### src/rtl/tap_scan_master.sv
// rtl/tap_scan_master.sv - JTAG TAP master: one-cycle commands to TCK/TMS/TDO waveforms with TDI capture
module tap_scan_master #(
    parameter int CLK_DIV = 4,
    parameter int MAX_LEN = 64,
    parameter int LEN_W   = 7
) (
    input  logic               clk,
    input  logic               reset_n,
    input  logic               cmd_valid,
    output logic               cmd_ready,
    input  logic [1:0]         cmd_op,
    input  logic [LEN_W-1:0]   cmd_len,
    input  logic [MAX_LEN-1:0] cmd_data,
    output logic               rsp_done,
    output logic [MAX_LEN-1:0] rsp_data,
    output logic               busy,
    output logic               tck,
    output logic               tms,
    output logic               tdo,
    output logic               trst_n,
    input  logic               tdi
);
    localparam int IDX_W = $clog2(MAX_LEN);
    localparam logic [7:0] DIV_M1 = 8'(CLK_DIV - 1);

    typedef enum logic [2:0] {
        S_IDLE, S_LAUNCH, S_RST, S_PRE, S_SHIFT, S_POST, S_DONE
    } state_t;

    state_t             state, first_q, up_state, nxt_state, first_c;
    logic [1:0]         op_q;
    logic [LEN_W-1:0]   len_q, step, up_step, nxt_step, len_c;
    logic [MAX_LEN-1:0] data_q;
    logic [7:0]         div_cnt;
    logic               tck_hi, tap_synced;

    function automatic logic [LEN_W-1:0] last_of(state_t s, logic [1:0] op, logic [LEN_W-1:0] len);
        case (s)
            S_RST:   return LEN_W'(5);
            S_PRE:   return (op == 2'b01) ? LEN_W'(3) : LEN_W'(2);
            S_SHIFT: return len - LEN_W'(1);
            default: return LEN_W'(1);
        endcase
    endfunction

    function automatic logic tms_of(state_t s, logic [LEN_W-1:0] st, logic [1:0] op, logic [LEN_W-1:0] len);
        case (s)
            S_RST:   return st != LEN_W'(5);
            S_PRE:   return (op == 2'b01) ? (st < LEN_W'(2)) : (st == '0);
            S_SHIFT: return (op != 2'b11) && (st == len - LEN_W'(1));
            S_POST:  return st == '0;
            default: return 1'b0;
        endcase
    endfunction

    assign busy = ~cmd_ready;

    always_comb begin
        len_c = (cmd_len > LEN_W'(MAX_LEN)) ? LEN_W'(MAX_LEN) : cmd_len;
        if (cmd_op == 2'b00)      first_c = S_RST;
        else if (len_c == '0)     first_c = S_DONE;
        else if (!tap_synced)     first_c = S_RST;
        else if (cmd_op == 2'b11) first_c = S_SHIFT;
        else                      first_c = S_PRE;

        nxt_state = state;
        nxt_step  = step + LEN_W'(1);
        if (step == last_of(state, op_q, len_q)) begin
            nxt_step = '0;
            case (state)
                S_RST:   nxt_state = (op_q == 2'b00) ? S_DONE : (op_q == 2'b11) ? S_SHIFT : S_PRE;
                S_PRE:   nxt_state = S_SHIFT;
                S_SHIFT: nxt_state = (op_q == 2'b11) ? S_DONE : S_POST;
                default: nxt_state = S_DONE;
            endcase
        end

        // The TCK about to start: either the first one of a command or the successor of the current one
        up_state = (state == S_LAUNCH) ? first_q : nxt_state;
        up_step  = (state == S_LAUNCH) ? '0 : nxt_step;
    end

    always_ff @(posedge clk or negedge reset_n) begin
        if (!reset_n) begin
            state      <= S_IDLE;
            first_q    <= S_IDLE;
            op_q       <= '0;
            len_q      <= '0;
            data_q     <= '0;
            step       <= '0;
            div_cnt    <= '0;
            tck_hi     <= 1'b0;
            tap_synced <= 1'b0;
            cmd_ready  <= 1'b1;
            rsp_done   <= 1'b0;
            rsp_data   <= '0;
            tck        <= 1'b0;
            tms        <= 1'b1;
            tdo        <= 1'b0;
            trst_n     <= 1'b1;
        end else begin
            rsp_done <= 1'b0;
            case (state)
                S_IDLE: begin
                    if (cmd_valid) begin
                        cmd_ready <= 1'b0;
                        op_q      <= cmd_op;
                        len_q     <= len_c;
                        data_q    <= cmd_data;
                        rsp_data  <= '0;
                        first_q   <= first_c;
                        state     <= S_LAUNCH;
                    end
                end
                S_DONE: begin
                    state     <= S_IDLE;
                    cmd_ready <= 1'b1;
                end
                default: begin
                    if (state == S_LAUNCH || (tck_hi && div_cnt == '0)) begin
                        tck     <= 1'b0;
                        tck_hi  <= 1'b0;
                        div_cnt <= DIV_M1;
                        state   <= up_state;
                        step    <= up_step;
                        if (state == S_RST && up_state != S_RST)
                            tap_synced <= 1'b1;
                        if (up_state == S_DONE) begin
                            rsp_done <= 1'b1;
                            // Park in RTI unless a zero-length command ran before any reset sequence
                            tms      <= ~(tap_synced | (state != S_LAUNCH));
                            tdo      <= 1'b0;
                            trst_n   <= 1'b1;
                        end else begin
                            tms    <= tms_of(up_state, up_step, op_q, len_q);
                            tdo    <= (up_state == S_SHIFT && op_q != 2'b11) ? data_q[up_step[IDX_W-1:0]] : 1'b0;
                            trst_n <= !(up_state == S_RST && up_step < LEN_W'(5));
                        end
                    end else if (div_cnt != '0) begin
                        div_cnt <= div_cnt - 8'd1;
                    end else begin
                        tck     <= 1'b1;
                        tck_hi  <= 1'b1;
                        div_cnt <= DIV_M1;
                        if (state == S_SHIFT && op_q != 2'b11)
                            rsp_data[step[IDX_W-1:0]] <= tdi;
                    end
                end
            endcase
        end
    end
endmodule
### config.mk
export PLATFORM = asap7
export DESIGN_NAME = tap_scan_master
export DESIGN_NICKNAME = d
export VERILOG_FILES = /design/src/rtl/tap_scan_master.sv
export SDC_FILE = /design/constraint.sdc
export NUM_CORES = 1
export LEC_CHECK = 0
export BUFFER_PORTS_ARGS = -buffer_cell BUFx2_ASAP7_75t_R
export CAP_MARGIN = 20
export CORE_ASPECT_RATIO = 1.4
export CORE_UTILIZATION = 55
export CORNER = BC
export DETAILED_ROUTE_END_ITERATION = 8
export PLACE_DENSITY = 0.78
export SYNTH_ARGS = -nofsm -noshare
export SYNTH_HDL_FRONTEND = slang
export SYNTH_SLANG_ARGS = --single-unit
### constraint.sdc
# times in ps, capacitances in fF
create_clock -name clk -period 360 [get_ports clk]
set_input_delay 0 -clock clk [delete_from_list [all_inputs] [get_ports clk]]
set_output_delay 0 -clock clk [all_outputs]
set_load 1 [all_outputs]
==> impl_metrics.env <==
export IMPL_clock_sinks=165
export IMPL_whs_ps=4.40
export IMPL_cp_data_required_time_ps=418
export IMPL_synth_top_area_cell="DFFASRHQNx1"
export IMPL_finalPower_mw=1.27
export IMPL_cp_start_kind="register"
export IMPL_skew_ps=4.45
export IMPL_synth_avg_cell_area_sq_um=0.136
export IMPL_drive_above_1_share=0.415
export IMPL_io_pin_count=148
export IMPL_die_w_um=15.6
export IMPL_cts_tree="built"
export IMPL_synthAdderAreaFrac=0
export IMPL_htreeDepth=4
export IMPL_cp_num_buf_inv=1
export IMPL_leakage_nw=126
export IMPL_fmax_mhz=2810
export IMPL_internal_power_mw=0.931
export IMPL_synth_warnings=1
export IMPL_clock_power_share=0.495
export IMPL_core_area_sq_um=257
export IMPL_power_net_switching_mw=0.340
export IMPL_clk_latency_ps=65
export IMPL_path_delay_family="compound AO/OA/AOI/OAI gates"
export IMPL_overflow=0
export IMPL_die_area_sq_um=330
export IMPL_place_congestion=0.620
export IMPL_seqPwrFrac=0.403
export IMPL_nNetsFinal=1778
export IMPL_cts_made_buffers=17
export IMPL_hold_viol=0
export IMPL_synth_simple_gate_area_share=0.204
export IMPL_worst_ir_drop_vdd_mv=4.11
export IMPL_ys_ff_latch=165
export IMPL_placementRows=70
export IMPL_dr_pass1_iters=4
export IMPL_first_global_vias=11891
export IMPL_cts_buffer_depth=2
export IMPL_ys_flop_type="DFFASRHQNx1"
export IMPL_cp_max_fo=21
export IMPL_synth_comb_area_leader="compound AO/OA/AOI/OAI gates"
export IMPL_setup_ws_ps=4.62
export IMPL_worst_path_most_repeated_cell="XNOR2x2"
export IMPL_netlist_top_cells_area="DFFASRHQNx1, AO21x1, NOR2x1, BUFx2, AND3x1"
export IMPL_synth_seq_area_share=0.437
export IMPL_io_buffer_count=147
export IMPL_diodes=0
export IMPL_swShare=0.268
export IMPL_syn2layout_area_growth_pct=36.1
export IMPL_slew_headroom=0.458
export IMPL_critPathSlowestCell="DFFASRHQNx1"
export IMPL_wl_m4_um=512
export IMPL_wl_m3_um=2300
export IMPL_detail_route_antenna_nets=0
export IMPL_clk_pin_slew_ps=13
export IMPL_drc=0
export IMPL_grt_max_degree=70
export IMPL_drv_cap=0
export IMPL_post_dp_hpwl_um=2530
export IMPL_comb_power_share=0.102
export IMPL_hp_class="in2reg"
export IMPL_fill_cells=1151
export IMPL_setup_viol_count_final=0
export IMPL_wl_m2_um=1130
export IMPL_slew_viol_final=0
export IMPL_cts_root_buffer="BUFx4"
export IMPL_synth_async_reset_ratio=1.00
export IMPL_fin_setup_tns_ps=0
export IMPL_critPathArrivalTime_ps=413
export IMPL_cts_resized=0
export IMPL_synth_xor_area_share=0.0259
export IMPL_vias=13206
export IMPL_preCtsSetupSlack_ps=11.7
export IMPL_post_synth_num_cell_types=46
export IMPL_die_y_um=21.1
export IMPL_period_minus_slack_ps=355
export IMPL_grt_usage=0.145
export IMPL_wire_per_inst_um=2.24
export IMPL_rsz0062_at_grt="false"
export IMPL_path_cells="AND5x2, XNOR2x2, OR3x1, AO21x1, AO211x2, BUFx6f, AND2x2, XNOR2x2, XNOR2x2, AO21x1, AO33x2, OA21x2"
export IMPL_max_stage_delay_ps=57
export IMPL_vias_per_cell=7.12
export IMPL_power_density_nw_per_um2=6530
export IMPL_tightestPinTransition_ps=174
export IMPL_grt_pass1_wl_um=6030
export IMPL_status="finished, final reports clean"
export IMPL_start_util=0.557
export IMPL_layout_worst_path_cycle_share=0.987
export IMPL_synth_top_area_frac=0.437
export IMPL_synth_compound_area_frac=0.258
export IMPL_crit_path_end_kind="register"
export IMPL_first_iter_violations=366
export IMPL_worst_setup_path_type="reg2reg"
export IMPL_postRouteWirelength_um=4150
export IMPL_synth_cells=1049
export IMPL_synth_area_sq_um=143
-- final cells by class --
| type | instances | area [sq um] | share of cell area |
|---|---|---|---|
| clock buffers | 23 | 4.37 | 0.0225 |
| clock inverters | 9 | 0.773 | 0.00397 |
| inverters | 104 | 4.56 | 0.0234 |
| multi-input cells | 698 | 69.9 | 0.359 |
| flip-flops and latches | 165 | 62.5 | 0.321 |
| well taps | 140 | 4.08 | 0.0210 |
| tie cells | 165 | 7.22 | 0.0371 |
| repair buffers | 550 | 41.3 | 0.212 |
-- path summary, 6_finish.rpt --
kind | startpoint | end | slack (ps) | depth (start not counted)
worst max-delay path | len_q[1]$_DFFE_PN0P_ | tms$_DFFE_PN1P_ | 5 | 12
worst min-delay path | cmd_valid | len_q[6]$_DFFE_PN0P_ | 4 | 6
worst max register to register | len_q[1]$_DFFE_PN0P_ | tms$_DFFE_PN1P_ | 5 | 12
worst min register to register | first_q[1]$_DFFE_PN0P_ | first_q[1]$_DFFE_PN0P_ | 40 | 1
max in group asynchronous | reset_n | tms$_DFFE_PN1P_ | 248 | 7
min in group asynchronous | reset_n | data_q[41]$_DFFE_PN0P_ | 7 | 6
-- timing repair --
action,in CTS,in global routing
hold buffers,298,68
setup buffers,0,1
setup endpoints to repair,0,1
hold endpoints to repair,212,34
-- power by group through the flow --
stage / combinational (mW) / sequential (mW) / clock [mW]
global placement: 0.0556 / 0.526 / 0
floorplan: 0.0187 / 0.525 / 0
finish: 0.129 / 0.513 / 0.630
CTS: 0.107 / 0.513 / 0.629
global route: 0.135 / 0.512 / 0.651
detailed placement: 0.0572 / 0.525 / 0
-- cell usage after synthesis, types with 2 or more instances --
cell / instances
AO21x1: 204
BUFx3: 2
XNOR2x2: 19
OR5x1: 2
NOR3x1: 2
AO22x1: 3
OA33x2: 3
DFFASRHQNx1: 165
XOR2x2: 3
NAND2x2: 3
OA21x2: 31
NAND2x1: 59
OA22x2: 4
AO221x1: 9
NAND3x1: 6
AND5x1: 2
AND2x2: 34
OR2x2: 11
AND4x1: 18
AO32x1: 35
INVx1: 103
NOR2x1: 74
OR4x1: 10
AOI211x1: 2
OR3x1: 26
AOI221x1: 2
AND3x1: 63
OAI21x1: 41
AOI21x1: 9
OA211x2: 12
BUFx2: 77
-- placed cells by master (no fill, tap or decap), drive strengths merged, types with 26 or more instances in the layout --
| master | instances |
|---|---|
| OAI21 | 41 |
| AND2 | 35 |
| DFFASRHQN | 165 |
| OR3 | 26 |
| NOR2 | 74 |
| TIEHI | 165 |
| AND3 | 65 |
| INV | 113 |
| NAND2 | 62 |
| BUF | 573 |
| AO32 | 35 |
| AO21 | 204 |
| OA21 | 31 |
-- worst min-delay path, stage by stage --
cell	delay [ps]
BUFx2	10
BUFx2	20
AND3x1	14
BUFx2	12
AO21x1	12
BUFx2	12
-- logic make-up after synthesis --
logic type,Yosys count
compound gates,361
xor+xnor,23
buf+inv,185
flops,165
other cells,1
simple gates,314
-- metal layers --
metal,vias up,share of wire,GRT usage
M7,-,0,0
M6,0,0,0
M5,0,0.050,0.0448
M4,166,0.12,0.0352
M3,1263,0.56,0.341
M2,7004,0.27,0.279
M1,4773,-,-
-- flip-flops by register name, summed over array words and instances, names as in the netlist --
| name | count |
|---|---|
| first_q | 3 |
| state | 3 |
| rsp_data | 64 |
| op_q | 2 |
| div_cnt | 8 |
| tap_synced | 1 |
| tms | 1 |
| step | 7 |
| tdo | 1 |
| tck_hi | 1 |
| cmd_ready | 1 |
| data_q | 64 |
| len_q | 7 |
| rsp_done | 1 |
| trst_n | 1 |
-- stage by stage --
| step | cells | cell area, sq um | util |
|---|---|---|---|
| 2_1_floorplan | 1213 | 150 | - |
| 5_1_grt | 1854 | 195 | 0.757 |
| 3_5_place_dp | 1455 | 163 | 0.633 |
| 4_1_cts | 1785 | 190 | 0.738 |
| 6_report | 1854 | 195 | 0.757 |
| 3_3_place_gp | 1454 | 163 | 0.632 |
Note: power is estimated with default switching activity, not from simulation.
